==> config.mk <==
export PLATFORM = asap7
export DESIGN_NAME = mm_job_sequencer
export DESIGN_NICKNAME = d
export VERILOG_FILES = /design/src/rtl/mm_pkg.sv /design/src/rtl/mm_idx_counter.sv /design/src/rtl/mm_job_sequencer.sv
export SDC_FILE = /design/constraint.sdc
export NUM_CORES = 1
export LEC_CHECK = 0
export BUFFER_PORTS_ARGS = -buffer_cell BUFx2_ASAP7_75t_R
export CAP_MARGIN = 10
export CORE_MARGIN = 1.5
export CORE_UTILIZATION = 55
export CORNER = BC
export DETAILED_ROUTE_END_ITERATION = 8
export GPL_TIMING_DRIVEN = 1
export PLACE_DENSITY_LB_ADDON = 0.12
export SLEW_MARGIN = 40
export SYNTH_ARGS = -nofsm -noshare
export SYNTH_HDL_FRONTEND = slang
export SYNTH_SLANG_ARGS = --single-unit
==> constraint.sdc <==
# times in ps, capacitances in fF
create_clock -name clk -period 910 [get_ports clk]
set_input_delay 182 -clock clk [delete_from_list [all_inputs] [get_ports clk]]
set_output_delay 182 -clock clk [all_outputs]
set_load 0.5 [all_outputs]
==> src/rtl/mm_pkg.sv <==
// Shared types and constants for the matrix-multiply job sequencer.
//   seq_state_t : sequencer FSM states
//   STAT_*      : bit positions inside the packed status word
package mm_pkg;

  typedef enum logic [1:0] {
    IDLE  = 2'd0,
    ISSUE = 2'd1,
    DRAIN = 2'd2
  } seq_state_t;

  localparam int unsigned STAT_BUSY  = 0;
  localparam int unsigned STAT_DONE  = 1;
  localparam int unsigned STAT_ERR   = 2;
  localparam int unsigned STAT_ABORT = 3;

endpackage

==> src/rtl/mm_idx_counter.sv <==
// Nested (i,j,k) wrap counter, k innermost, then j, then i.
// Ports:
//   clk, rst_n          : clock, async active-low reset
//   load                : reset indices to (0,0,0) using the m/n/k_len presented this cycle
//   step                : advance one position in the loop nest
//   m_len, n_len, k_len : loop bounds (nonzero while stepping)
//   i, j, k             : current indices (registered)
//   first, last         : k==0 / k==k_len-1 for the current indices (registered)
//   is_final            : current position is (m_len-1, n_len-1, k_len-1) (registered)
module mm_idx_counter #(
  parameter int unsigned DIM_W = 16
) (
  input  logic             clk,
  input  logic             rst_n,
  input  logic             load,
  input  logic             step,
  input  logic [DIM_W-1:0] m_len,
  input  logic [DIM_W-1:0] n_len,
  input  logic [DIM_W-1:0] k_len,
  output logic [DIM_W-1:0] i,
  output logic [DIM_W-1:0] j,
  output logic [DIM_W-1:0] k,
  output logic             first,
  output logic             last,
  output logic             is_final
);

  logic [DIM_W-1:0] m_max, n_max, k_max;
  logic [DIM_W-1:0] i_d, j_d, k_d;

  assign m_max = m_len - DIM_W'(1);
  assign n_max = n_len - DIM_W'(1);
  assign k_max = k_len - DIM_W'(1);

  // Next indices: load wins over step; wrap inner-to-outer.
  always_comb begin
    i_d = i;
    j_d = j;
    k_d = k;
    if (load) begin
      i_d = '0;
      j_d = '0;
      k_d = '0;
    end else if (step) begin
      if (k == k_max) begin
        k_d = '0;
        if (j == n_max) begin
          j_d = '0;
          i_d = (i == m_max) ? '0 : i + DIM_W'(1);
        end else begin
          j_d = j + DIM_W'(1);
        end
      end else begin
        k_d = k + DIM_W'(1);
      end
    end
  end

  // Flags are computed from the next indices so they stay aligned with them.
  always_ff @(posedge clk or negedge rst_n) begin
    if (!rst_n) begin
      i        <= '0;
      j        <= '0;
      k        <= '0;
      first    <= 1'b0;
      last     <= 1'b0;
      is_final <= 1'b0;
    end else if (load || step) begin
      i        <= i_d;
      j        <= j_d;
      k        <= k_d;
      first    <= (k_d == '0);
      last     <= (k_d == k_max);
      is_final <= (k_d == k_max) && (j_d == n_max) && (i_d == m_max);
    end
  end

endmodule

==> src/rtl/mm_job_sequencer.sv <==
// Walks the (i,j,k) loop nest of C[MxN] = A[MxK]*B[KxN], issuing one MAC op
// per handshake, counting write-back acks and producing the status bits.
// Ports:
//   clk, rst_n               : clock, async active-low reset
//   start, abort, clr_done   : one-cycle control pulses
//   cfg_m, cfg_k, cfg_n      : job dimensions, latched on an accepted start
//   op_valid/op_ready        : MAC op handshake; op_i/j/k, op_first, op_last payload
//   wb_ack                   : one pulse per C element written back
//   busy                     : job in progress
//   status                   : {28'b0, aborted, err, done, busy}
module mm_job_sequencer
  import mm_pkg::*;
#(
  parameter int unsigned DIM_W  = 16,
  parameter int unsigned STAT_W = 32
) (
  input  logic              clk,
  input  logic              rst_n,
  input  logic              start,
  input  logic              abort,
  input  logic              clr_done,
  input  logic [DIM_W-1:0]  cfg_m,
  input  logic [DIM_W-1:0]  cfg_k,
  input  logic [DIM_W-1:0]  cfg_n,
  output logic              op_valid,
  input  logic              op_ready,
  output logic [DIM_W-1:0]  op_i,
  output logic [DIM_W-1:0]  op_j,
  output logic [DIM_W-1:0]  op_k,
  output logic              op_first,
  output logic              op_last,
  input  logic              wb_ack,
  output logic              busy,
  output logic [STAT_W-1:0] status
);

  localparam int unsigned CNT_W = 2 * DIM_W;

  seq_state_t       state_q, state_d;
  logic [DIM_W-1:0] m_q, k_q, n_q;
  logic [CNT_W-1:0] wb_cnt_q, wb_cnt_d;
  logic [CNT_W-1:0] mn_total;
  logic             done_q, done_d;
  logic             err_q, err_d;
  logic             aborted_q, aborted_d;
  logic             cfg_ok, start_go, op_hs, idx_final;
  logic [DIM_W-1:0] lim_m, lim_k, lim_n;

  assign cfg_ok   = (cfg_m != '0) && (cfg_k != '0) && (cfg_n != '0);
  assign start_go = (state_q == IDLE) && start && cfg_ok;
  assign op_valid = (state_q == ISSUE);
  assign busy     = (state_q != IDLE);
  assign op_hs    = op_valid && op_ready;
  assign mn_total = CNT_W'(m_q) * CNT_W'(n_q);

  // The counter loads from the live cfg on the start cycle, the latched copy afterwards.
  assign lim_m = start_go ? cfg_m : m_q;
  assign lim_k = start_go ? cfg_k : k_q;
  assign lim_n = start_go ? cfg_n : n_q;

  mm_idx_counter #(.DIM_W(DIM_W)) u_idx (
    .clk      (clk),
    .rst_n    (rst_n),
    .load     (start_go),
    .step     (op_hs),
    .m_len    (lim_m),
    .n_len    (lim_n),
    .k_len    (lim_k),
    .i        (op_i),
    .j        (op_j),
    .k        (op_k),
    .first    (op_first),
    .last     (op_last),
    .is_final (idx_final)
  );

  // State and flag registers.
  always_ff @(posedge clk or negedge rst_n) begin
    if (!rst_n) begin
      state_q   <= IDLE;
      wb_cnt_q  <= '0;
      done_q    <= 1'b0;
      err_q     <= 1'b0;
      aborted_q <= 1'b0;
    end else begin
      state_q   <= state_d;
      wb_cnt_q  <= wb_cnt_d;
      done_q    <= done_d;
      err_q     <= err_d;
      aborted_q <= aborted_d;
    end
  end

  // Job dimensions are frozen for the lifetime of a job.
  always_ff @(posedge clk or negedge rst_n) begin
    if (!rst_n) begin
      m_q <= '0;
      k_q <= '0;
      n_q <= '0;
    end else if (start_go) begin
      m_q <= cfg_m;
      k_q <= cfg_k;
      n_q <= cfg_n;
    end
  end

  // Next state; clr_done is applied first so any completion event overrides it.
  always_comb begin
    state_d   = state_q;
    wb_cnt_d  = wb_cnt_q;
    done_d    = done_q;
    err_d     = err_q;
    aborted_d = aborted_q;

    if (clr_done) begin
      done_d    = 1'b0;
      err_d     = 1'b0;
      aborted_d = 1'b0;
    end

    if ((state_q != IDLE) && wb_ack) begin
      wb_cnt_d = wb_cnt_q + CNT_W'(1);
    end

    unique case (state_q)
      IDLE: begin
        if (start) begin
          done_d    = 1'b0;
          err_d     = 1'b0;
          aborted_d = 1'b0;
          if (cfg_ok) begin
            state_d  = ISSUE;
            wb_cnt_d = '0;
          end else begin
            err_d  = 1'b1;
            done_d = 1'b1;
          end
        end
      end
      ISSUE: begin
        if (abort) begin
          state_d   = IDLE;
          aborted_d = 1'b1;
          done_d    = 1'b0;
          err_d     = 1'b0;
        end else if (op_hs && idx_final) begin
          state_d = DRAIN;
        end
      end
      DRAIN: begin
        if (abort) begin
          state_d   = IDLE;
          aborted_d = 1'b1;
          done_d    = 1'b0;
          err_d     = 1'b0;
        end else if (wb_cnt_q == mn_total) begin
          state_d = IDLE;
          done_d  = 1'b1;
        end
      end
      default: state_d = IDLE;
    endcase
  end

  // Packed status word.
  always_comb begin
    status             = '0;
    status[STAT_BUSY]  = busy;
    status[STAT_DONE]  = done_q;
    status[STAT_ERR]   = err_q;
    status[STAT_ABORT] = aborted_q;
  end

endmodule
# Yosys cells after proc, flatten, opt, wreduce, memory -nomap -nowiden
# Cells that the tools add are included.
[word_totals] input_bits=55 output_inout_bits=84 wordCells=94 register_bits=136
[classes] mux=41 eq_ne=13 add_sub_neg=7 multipliers=1 reduce_logical=18
[op_table] op="2-to-1 mux 16 bit" count=15
[op_table] op="2-to-1 mux 32 bit" count=4
[op_table] op="equality test 16 bit" count=6
[op_table] op="adder 16 x 1 -> 16 bit (second input constant)" count=3
[op_table] op="nonzero test 16 bit" count=3
[op_table] op="subtractor 16 x 1 -> 16 bit (second input constant)" count=3
[op_table] op="adder 32 x 1 -> 32 bit (second input constant)" count=1
[op_table] op="equality test 32 bit" count=1
[op_table] op="multiplier 16 x 16 -> 32 bit" count=1
[op_table] op="logical NOT 16 bit" count=1
[op_table] op="2-to-1 mux 1 bit" count=12
[op_table] op="2-to-1 mux 2 bit" count=6
[op_table] op="logical AND 1 bit" count=9
[op_table] op="case mux 2 bit (3 select lines)" count=1
[op_table] op="!= test 2 bit (second input constant)" count=2
[op_table] op="case mux 1 bit (2 select lines)" count=2
[op_table] op="AND reduction 4 bit" count=1
[op_table] op="!= test 3 x 2 -> 1 bit (second input constant)" count=1
[op_table] op="!= test 3 bit (second input constant)" count=1
[op_table] op="case mux 1 bit (3 select lines)" count=1
[op_table] op="equality test 2 x 1 -> 1 bit (second input constant)" count=1
[op_table] op="equality test 2 bit (second input constant)" count=1
[op_table] op="logical NOT 2 bit" count=1
[op_table] op="nonzero test 2 bit" count=1
[op_table] op="other kinds (2)" count=2

# Depth between registers and ports, before layout
# Gate-level depths: netlist of the first run.
[depth] word_depth=14 depth_mapped=33 depth_no_buf=30

# By module
# From an unflattened synthesis of the first run, not the netlist that was laid out.
[hier_totals] cells_unflattened=2460 hier_area_um2=295.507
[modules_own_cells] mod="mm_job_sequencer" area_each_um2=193.535 seq_area_each_um2=32.222 cells_each=1639 instances=1
[modules_own_cells] mod="mm_idx_counter" area_each_um2=101.973 seq_area_each_um2=19.333 cells_each=821 instances=1

# Worst setup path after synthesis of the first run
# OpenSTA, ideal clock, no wires.
[synth_timing] path_type="reg-to-reg" start="reg n_q[5]" end="reg done_q" path_slack_ps=122.7 setup_ps=15.3 arrival_time_ps=772.1 t_required_ps=894.7 path_stages_with_launch=32 period_less_slack_ps=787.3 n_path_buf=2 path_cell_list="DFFASRHQNx1 BUFx2 BUFx2 NOR2x1 FAx1 INVx1 FAx1 INVx1 FAx1 INVx1 FAx1 INVx1 FAx1 INVx1 FAx1 OR2x2 AND3x1 OA21x2 OR2x2 AO221x1 OA211x2 OR3x1 AO21x1 AND5x1 OA21x2 OA21x2 OA22x2 OR2x2 XNOR2x2 OR5x1 OR5x1 AOI211x1"
[synth_between] elab_chain_cells=5
[synth_lines] element="from (decl)" line="mm_job_sequencer.sv:40" source="logic [DIM_W-1:0] m_q, k_q, n_q;"
[synth_lines] element="from (signal assigned)" line="mm_job_sequencer.sv:103" source="n_q <= cfg_n;"
[synth_lines] element="multiplier 16 x 16 -> 32 bit" line="mm_job_sequencer.sv:54" source="assign mn_total = CNT_W'(m_q) * CNT_W'(n_q);"
[synth_lines] element="equality test 32 bit" line="mm_job_sequencer.sv:156" source="end else if (wb_cnt_q == mn_total) begin"
[synth_lines] element="2-to-1 mux 1 bit" line="mm_job_sequencer.sv:156"
[synth_lines] element="2-to-1 mux 1 bit" line="mm_job_sequencer.sv:151" source="if (abort) begin"
[synth_lines] element="case mux 1 bit (3 select lines)" line="mm_job_sequencer.sv:125" source="unique case (state_q)"
[synth_lines] element="net done_d" line="mm_job_sequencer.sv:43" source="logic done_q, done_d;"
[synth_lines] element="to (signal assigned)" line="mm_job_sequencer.sv:88" source="done_q <= done_d;"
[synth_lines] element="to (decl)" line="mm_job_sequencer.sv:43"
# The timed path passes the listed nets, and every way through them passes these cells.
# A chain may end at the register's enable or synchronous reset.

# Worst setup path after layout of the first run
[layout_timing] start="reg m_q[3]" end="reg done_q"
[layout_between] elab_chain_cells=5
[layout_lines] element="from (decl)" line="mm_job_sequencer.sv:40"
[layout_lines] element="from (signal assigned)" line="mm_job_sequencer.sv:101" source="m_q <= cfg_m;"
[layout_lines] element="multiplier 16 x 16 -> 32 bit" line="mm_job_sequencer.sv:54"
[layout_lines] element="equality test 32 bit" line="mm_job_sequencer.sv:156"
[layout_lines] element="2-to-1 mux 1 bit" line="mm_job_sequencer.sv:156"
[layout_lines] element="2-to-1 mux 1 bit" line="mm_job_sequencer.sv:151"
[layout_lines] element="case mux 1 bit (3 select lines)" line="mm_job_sequencer.sv:125"
[layout_lines] element="net done_d" line="mm_job_sequencer.sv:43"
# The timed path passes the listed nets, and every way through them passes these cells.

==> results.md, run 1 <==
* M3 WL at 3930 um
* TritonCTS Buffers at 17
* CTS tree: done
* Slew Limit Fails at 0
* Die Ht at 26.7 um
* Max Clock Freq at 1.14 GHz
* Via density at 7.74
* Worst hold path depth at 1
* Worst-Margin Slew at 181 ps
* Row cnt at 87
* Violation count after the first detailed-routing iteration at 621
* Yosys warns at 1
* DRT Pass-1 Iters at 4
* Outcome: finished clean
* DR top layer: M7
* M4 WL post-DR at 722 um
* Buffers added on ports at 110
* Total die area at 712 um2
* DR vias at 22,900
* Most frequent cell after synthesis: INVx1
* H-Tree Depth at 4
* Critical Path AT at 922 ps
* Most used cell, CP: FAx1
* WS Path Type: reg -> reg
* Crit path max fanout at 11
* Critical Path Start Type: register
* Clock Sinks at 136
* Worst R2R Path Depth at 28
* Largest net degree at the start of global routing at 70
* CTS Hold Bufs at 0
* Setup violators final at 0
* Top-area cell type share of the netlist area at 16.7%
* Hpwl dp at 6220 um
* Die Width at 26.7 um
* Worst slew margin at 43.6%
* Fin crit share at 96.5%
* Post-synth top cells: 477 x INVx1, 306 x NOR2x1, 225 x XNOR2x2
* First-pass GRT wire length at 11,500 um
* Mean Syn Cell Area at 0.119 um2
* Syn-to-layout area delta at 6.58%
* Vias in the first global route at 21,300
* DRC at 0
* Final setup margin at 31.5 ps
* Required time of the worst setup path at 954 ps
* Final core utilization at 59.2%
* Setup Buffers After CTS at 0
* Core area at 556 um2
* Wire per inst at 2.53 um
* RSZ-0062 raised after global routing: false
* Crit-path max cell delay at 117 ps
* Setup TNS at 0 ps
* Clock slew at reported path FFs at 12 ps
* Total global routing overflow at 0
* Seq/Total Area, Yosys at 16.7%
* Cell variety after synth at 52
* Wire length after detailed routing at 7500 um
* Fraction of layout instances using a drive strength above 1 at 29.7%
* Fin. Hold Viols at 0
* Post-Synthesis Cells at 2,604
* Post-Synthesis Cell Area at 309 um2
* Max-cap violations at 0
* Top cells by area, synth: DFFASRHQNx1 17%, FAx1 12%, XNOR2x2 12%
* Synth area leader: DFFASRHQNx1
* DRT antenna net count at 0
* Clock Path Buffers at 2
* Hold Crit Class: reg -> reg
* Top FF cell, synth: DFFASRHQNx1
* FILL cells at 3,093
* Gr usage total at 12.8%
* Place WS at 30.7 ps
* Post-cts resize count at 0
* Final #Nets at 3,013
* Critical Path Slowest Stage Cell: FAx1
* IO Pins at 139
* Synth Register Bits at 136
* Root Buffer: BUFx8
* # diodes at 0
* Synth async-reset ratio at 100%
* Critical Path Sink Type: register
* Tmin final at 879 ps
* Initial Utilization at 55.6%
* RD Place Congestion at 0.629
* Clk_skew at 17.9 ps
* Worst-Skew Late Latency at 75 ps
* Wl on M2 at 2430 um
## logic make-up after synthesis
| family | count (synthesis) | share of synthesized area [%] |
|---|---|---|
| other cells | 2 | 0.0283 |
| simple gates | 940 | 28.5 |
| compound gates | 353 | 14.6 |
| buf+inv | 665 | 11.3 |
| xor+xnor | 298 | 15.5 |
| fa+ha+maj | 210 | 13.3 |
| flops | 136 | 16.7 |
## metal layers
metal	GRT usage, %	vias to the layer above
M1	-	8184
M2	26.3	12900
M3	27.8	1615
M4	3.25	247
M5	4.60	6
M6	0.00872	4
M7	0.307	-
## through the flow
step                area [um2]  cells  hold WS (ps)
floorplan                  316   2766          36.9
global placement           320   2921          38.4
detailed placement         320   2923          38.6
CTS                        328   2955          39.2
global route               329   2959          40.1
finish                     329   2959          38.8
## layout by cell type, fill, tap and decap left out, drive strengths merged, types with 24 or more instances in the layout
cell type	count
TIEHI	136
MAJ	24
AND5	32
OR4	73
OR3	73
NOR2	306
OA211	29
FA	186
AND3	91
AND4	73
AOI21	28
BUF	192
OR5	26
XNOR2	226
AND2	90
OAI21	28
OA21	49
NAND2	89
INV	488
OR2	69
TIELO	28
AO31	27
XOR2	72
AO21	92
DFFASRHQN	136
## worst paths after layout
path / start / endpoint / slack, ps
max in group asynchronous: rst_n / m_q[8] / 671
min in group asynchronous: rst_n / wb_cnt_q[1] / 120
setup / recovery: m_q[3] / done_q / 31
hold reg to reg: u_idx.first / u_idx.first / 39
setup reg to reg: m_q[3] / done_q / 31
hold / removal: u_idx.first / u_idx.first / 39
## registers in the layout, summed over array words and instances (netlist names)
register and flops:
err_q 1, aborted_q 1, u_idx.is_final 1, u_idx.k 16
u_idx.j 16, k_q 16, u_idx.last 1, m_q 16
u_idx.i 16, state_q 2, u_idx.first 1, n_q 16
done_q 1, wb_cnt_q 32
## critical path, delay by kind of cell (launching register included)
family                     cells  cell delay [ps]
AOI/OAI and AO/OA             10              237
xor gates and xnor gates       1               18
adders and majority gates      5              261
buffers and inverters          4               76
DFF                            1               67
and+or+nand+nor                8              182
## final cells by class
| type | instances | area, um2 | area share (%) |
|---|---|---|---|
| Inverter | 479 | 21.0 | 6.39 |
| Clock buffer | 19 | 5.61 | 1.71 |
| Timing Repair Buffer | 173 | 14.1 | 4.30 |
| Multi-Input combinational cell | 1801 | 222 | 67.6 |
| Tie cell | 164 | 7.17 | 2.18 |
| Tap cell | 174 | 5.07 | 1.54 |
| Clock inverter | 13 | 2.16 | 0.656 |
| Sequential cell | 136 | 51.6 | 15.7 |
Power of run 1 is not shown: default switching activity piles up to over one toggle a cycle in this logic, so the estimate is an artifact.
==> run 2: changes to the inputs <==
--- a/config.mk
+++ b/config.mk
@@ -7,8 +7,10 @@
 export LEC_CHECK = 0
 export BUFFER_PORTS_ARGS = -buffer_cell BUFx2_ASAP7_75t_R
 export CAP_MARGIN = 10
+export CELL_PAD_IN_SITES_DETAIL_PLACEMENT = 2
+export CELL_PAD_IN_SITES_GLOBAL_PLACEMENT = 2
 export CORE_MARGIN = 1.5
-export CORE_UTILIZATION = 55
+export CORE_UTILIZATION = 41
 export CORNER = BC
 export DETAILED_ROUTE_END_ITERATION = 8
 export GPL_TIMING_DRIVEN = 1
==> results.md, run 2 (synthesis results as in run 1) <==
* Row cnt at 101
* FILL cells at 5,002
* Most used cell, CP: FAx1
* Crit path max fanout at 10
* TritonCTS Buffers at 17
* Flip-flop count of the largest register after layout at 32
* Clk_skew at 9.62 ps
* Largest delay contributor family on the critical path: adder cells
* Fin. Hold Viols at 0
* WS Path Type: reg -> reg
* Commonest non-fill, non-tap cell in the layout: INVx1
* DRC at 0
* Post-cts resize count at 0
* RSZ-0062 raised after global routing: false
* Critical Path Start Type: register
* R2R Setup Slk at 47 ps
* CTS tree: done
* Setup Buffers After CTS at 0
* Fraction of layout instances using a drive strength above 1 at 29.6%
* Wire per inst at 2.97 um
* Setup violators final at 0
* Largest Register: wb_cnt_q
* DR vias at 23,100
* H-Tree Depth at 4
* Clock slew at reported path FFs at 13 ps
* Max Clock Freq at 1.16 GHz
* M3 Use GR at 26.6%
* Buffers added on ports at 110
* Reg-to-Reg Start: n_q[1]
* Hpwl dp at 7430 um
* RD Place Congestion at 0.596
* Core area at 747 um2
* HP Start: u_idx.first
* Clock Path Buffers at 2
* DRT Pass-1 Iters at 4
* Root Buffer: BUFx8
* DRT antenna net count at 0
* Crit-path max cell delay at 120 ps
* M2 usage at 25.0%
* Commonest cells after routing, fill and taps aside: 477 x INVx1, 306 x NOR2x1, 225 x XNOR2x2
* Max-cap violations at 0
* M4 global-route usage at 2.04%
* Critical Path AT at 908 ps
* Busiest grt layer: M3
* Crit path from: n_q[1]
* Worst slew margin at 47.9%
* Wire length after detailed routing at 9000 um
* # diodes at 0
* Post-route cell area at 331 um2
* Hold Crit Class: reg -> reg
* Die Width at 30.4 um
* Slew Limit Fails at 0
* Critical Path Sink Type: register
* Violation count after the first detailed-routing iteration at 575
* Worst-Margin Slew at 167 ps
* CTS Hold Bufs at 0
* Post-DP Area at 323 um2
* Initial Utilization at 41.3%
* Outcome: finished clean
* IO Pins at 139
* Die Ht at 30.4 um
* Required time of the worst setup path at 955 ps
* Fin crit share at 94.9%
* Total global routing overflow at 0
* Buf/Inv on CP at 4
* Gr usage total at 11.7%
* Largest net degree at the start of global routing at 59
* Tmin final at 863 ps
* Final #Nets at 3,010
* Vias in the first global route at 22,600
* Critical Path Slowest Stage Cell: FAx1
* Via density at 7.60
* Worst-Skew Late Latency at 67 ps
* Setup TNS at 0 ps
* Clock Sinks at 136
* Total die area at 926 um2
* Syn-to-layout area delta at 7.35%
* First-pass GRT wire length at 13,500 um
## run 2: metal layers
layer  vias up  share of wire (%)  wire (um)
M4         149                5.3        481
M2       13700                 37       3340
M6           0                  0          0
M3         972                 54       4900
M1        8184                  -          -
M5           0                3.0        270
M7           -                  0          0
## run 2: layout make-up
| class | instances | area (um2) | area share [%] |
|---|---|---|---|
| multi-input cells | 1801 | 222 | 67.1 |
| flip-flops and latches | 136 | 51.6 | 15.6 |
| inverters | 479 | 21.0 | 6.34 |
| repair buffers | 170 | 13.7 | 4.13 |
| well taps | 253 | 7.38 | 2.23 |
| tie cells | 164 | 7.17 | 2.16 |
| clock buffers | 18 | 5.54 | 1.67 |
| clock inverters | 14 | 2.77 | 0.836 |
## run 2: worst register-to-register path, delay by kind of cell (launching register included)
family | cells | stage delay, ps
adders and majority gates | 5 | 253
AOI/OAI and AO/OA | 10 | 243
and+or+nand+nor | 8 | 184
buffers and inverters | 4 | 77
DFF | 1 | 74
xor gates and xnor gates | 1 | 18
## run 2: through the flow
step / cells / hold slack, ps / worst slack (ps) / util, %
finish: 3035 / 40.7 / 46.6 / 44.4
global route: 3035 / 42.6 / 12.2 / 44.4
CTS: 3034 / 41.0 / 45.4 / 44.3
detailed placement: 3002 / 40.2 / 45.8 / 43.2
global placement: 3002 / 38.2 / 66.2 / 43.2
floorplan: 2766 / 36.9 / 123 / -
## run 2: worst paths after layout
check,end,cells after the start
min in group asynchronous,wb_cnt_q[29],1
worst min register to register,u_idx.first,1
max in group asynchronous,u_idx.j[6],3
worst min-delay path,u_idx.first,1
worst max-delay path,done_q,28
worst max register to register,done_q,28
Power of run 2 is left out for the same reason.
==> run 3: changes to the inputs <==
--- a/config.mk
+++ b/config.mk
@@ -15,6 +15,7 @@
 export DETAILED_ROUTE_END_ITERATION = 8
 export GPL_TIMING_DRIVEN = 1
 export PLACE_DENSITY_LB_ADDON = 0.12
+export REMOVE_ABC_BUFFERS = 1
 export SLEW_MARGIN = 40
 export SYNTH_ARGS = -nofsm -noshare
 export SYNTH_HDL_FRONTEND = slang
==> results.md, run 3 (synthesis results as in run 1) <==
* Outcome: finished clean
* Max Clock Freq at 1.16 GHz
* Via density at 7.66
* IO Pins at 139
* Wire per inst at 2.87 um
* H-Tree Depth at 4
* Largest Register: wb_cnt_q
* Die Width at 30.4 um
* Clk_skew at 10.1 ps
* R2R Path End: done_q
* DRT Pass-1 Iters at 4
* CP endpoint: done_q
* Critical Path Slowest Stage Cell: DFFASRHQNx1
* Reg-to-Reg Start: m_q[2]
* Total global routing overflow at 0
* Setup TNS at 0 ps
* FILL cells at 5,022
* R2R Setup Slk at 51 ps
* WHS at 39.3 ps
* M3 Use GR at 23.8%
* M4 WL post-DR at 555 um
* Gr usage total at 11.3%
* Total die area at 926 um2
* Core area at 747 um2
* CTS Hold Bufs at 0
* Fraction of layout instances using a drive strength above 1 at 29.8%
* Commonest cells after routing, fill and taps aside: 477 x INVx1, 306 x NOR2x1, 225 x XNOR2x2
* Crit path max fanout at 12
* Required time of the worst setup path at 956 ps
* Critical Path Start Type: register
* # diodes at 0
* Clock Sinks at 136
* Root Buffer: BUFx8
* Hold Crit Class: reg -> reg
* Buffers added on ports at 110
* Busiest grt layer: M2
* Commonest non-fill, non-tap cell in the layout: INVx1
* Fin crit share at 94.4%
* CTS tree: done
* Hpwl dp at 7200 um
* DRC at 0
* Slew Limit Fails at 0
* First-pass GRT wire length at 13,200 um
* TritonCTS Buffers at 17
* RSZ-0062 raised after global routing: false
* Row cnt at 101
* RD Place Congestion at 0.605
* Worst slew margin at 43.5%
* Worst-Margin Slew at 181 ps
* Flip-flop count of the largest register after layout at 32
* Worst R2R Path Depth at 29
* Crit path from: m_q[2]
* Max-cap violations at 0
* Violation count after the first detailed-routing iteration at 582
* Final #Nets at 3,018
* Crit-path max cell delay at 79 ps
* Initial Utilization at 41.3%
* WS Path Type: reg -> reg
* Wl on M2 at 3500 um
* DRT antenna net count at 0
* Largest net degree at the start of global routing at 54
* Critical Path AT at 905 ps
* Clock Path Buffers at 2
* Clock slew at reported path FFs at 12 ps
* Syn-to-layout area delta at 7.64%
* Die Ht at 30.4 um
* M4 global-route usage at 2.01%
* M2 usage at 26.5%
* Vias in the first global route at 22,500
* Tmin final at 859 ps
* DR vias at 23,300
* Most used cell, CP: FAx1
* Critical Path Sink Type: register
* Worst-Skew Late Latency at 68 ps
* M3 WL at 4450 um
* Wire length after detailed routing at 8720 um
* Setup violators final at 0
* Fin. Hold Viols at 0
run 3: worst min-delay path by stage:
stage	start	to	slack [ps]	depth (start not counted)
2_1_floorplan	u_idx.first	u_idx.first	37	1
3_3_place_gp	u_idx.first	u_idx.first	38	1
3_5_place_dp	u_idx.first	u_idx.first	40	1
4_1_cts	u_idx.first	u_idx.first	40	1
5_1_grt	u_idx.first	u_idx.first	40	1
6_report	u_idx.first	u_idx.first	39	1
run 3: metal layers:
metal | part of all wire, % | vias to the layer above
M7 | 0 | -
M1 | - | 8197
M3 | 51 | 1036
M6 | 0 | 0
M5 | 2.5 | 0
M4 | 6.4 | 136
M2 | 40 | 13900
run 3: area by class of cell:
cell class	count	area (um2)	area share (%)
Clock buffer	18	5.48	1.65
Clock inverter	14	2.81	0.847
Inverter	479	21.0	6.32
Multi-Input combinational cell	1801	222	66.9
Sequential cell	136	51.6	15.5
Tap cell	253	7.38	2.22
Tie cell	164	7.17	2.16
Timing Repair Buffer	178	14.6	4.39
run 3: timing repair:
action,in CTS,in global routing
endpoints found under the setup margin,0,2
gates resized for setup,0,0
setup buffers,0,2
run 3: metrics by stage:
step	instance area, um2	util [%]	setup WS [ps]	instances
CTS	331	44.4	10.3	3037
global placement	323	43.2	27.9	3002
global route	332	44.5	20.3	3043
detailed placement	323	43.3	16.0	3005
floorplan	302	-	56.8	2580
finish	332	44.5	51.3	3043
run 3: worst max-delay path, delay by kind of cell (launching register included):
family	cells	cell delay [ps]
AOI/OAI and AO/OA	9	176
DFF	1	79
buffers and inverters	3	72
and+or+nand+nor	8	191
adders and majority gates	5	211
xor gates and xnor gates	4	101
Power of run 3 is left out for the same reason.
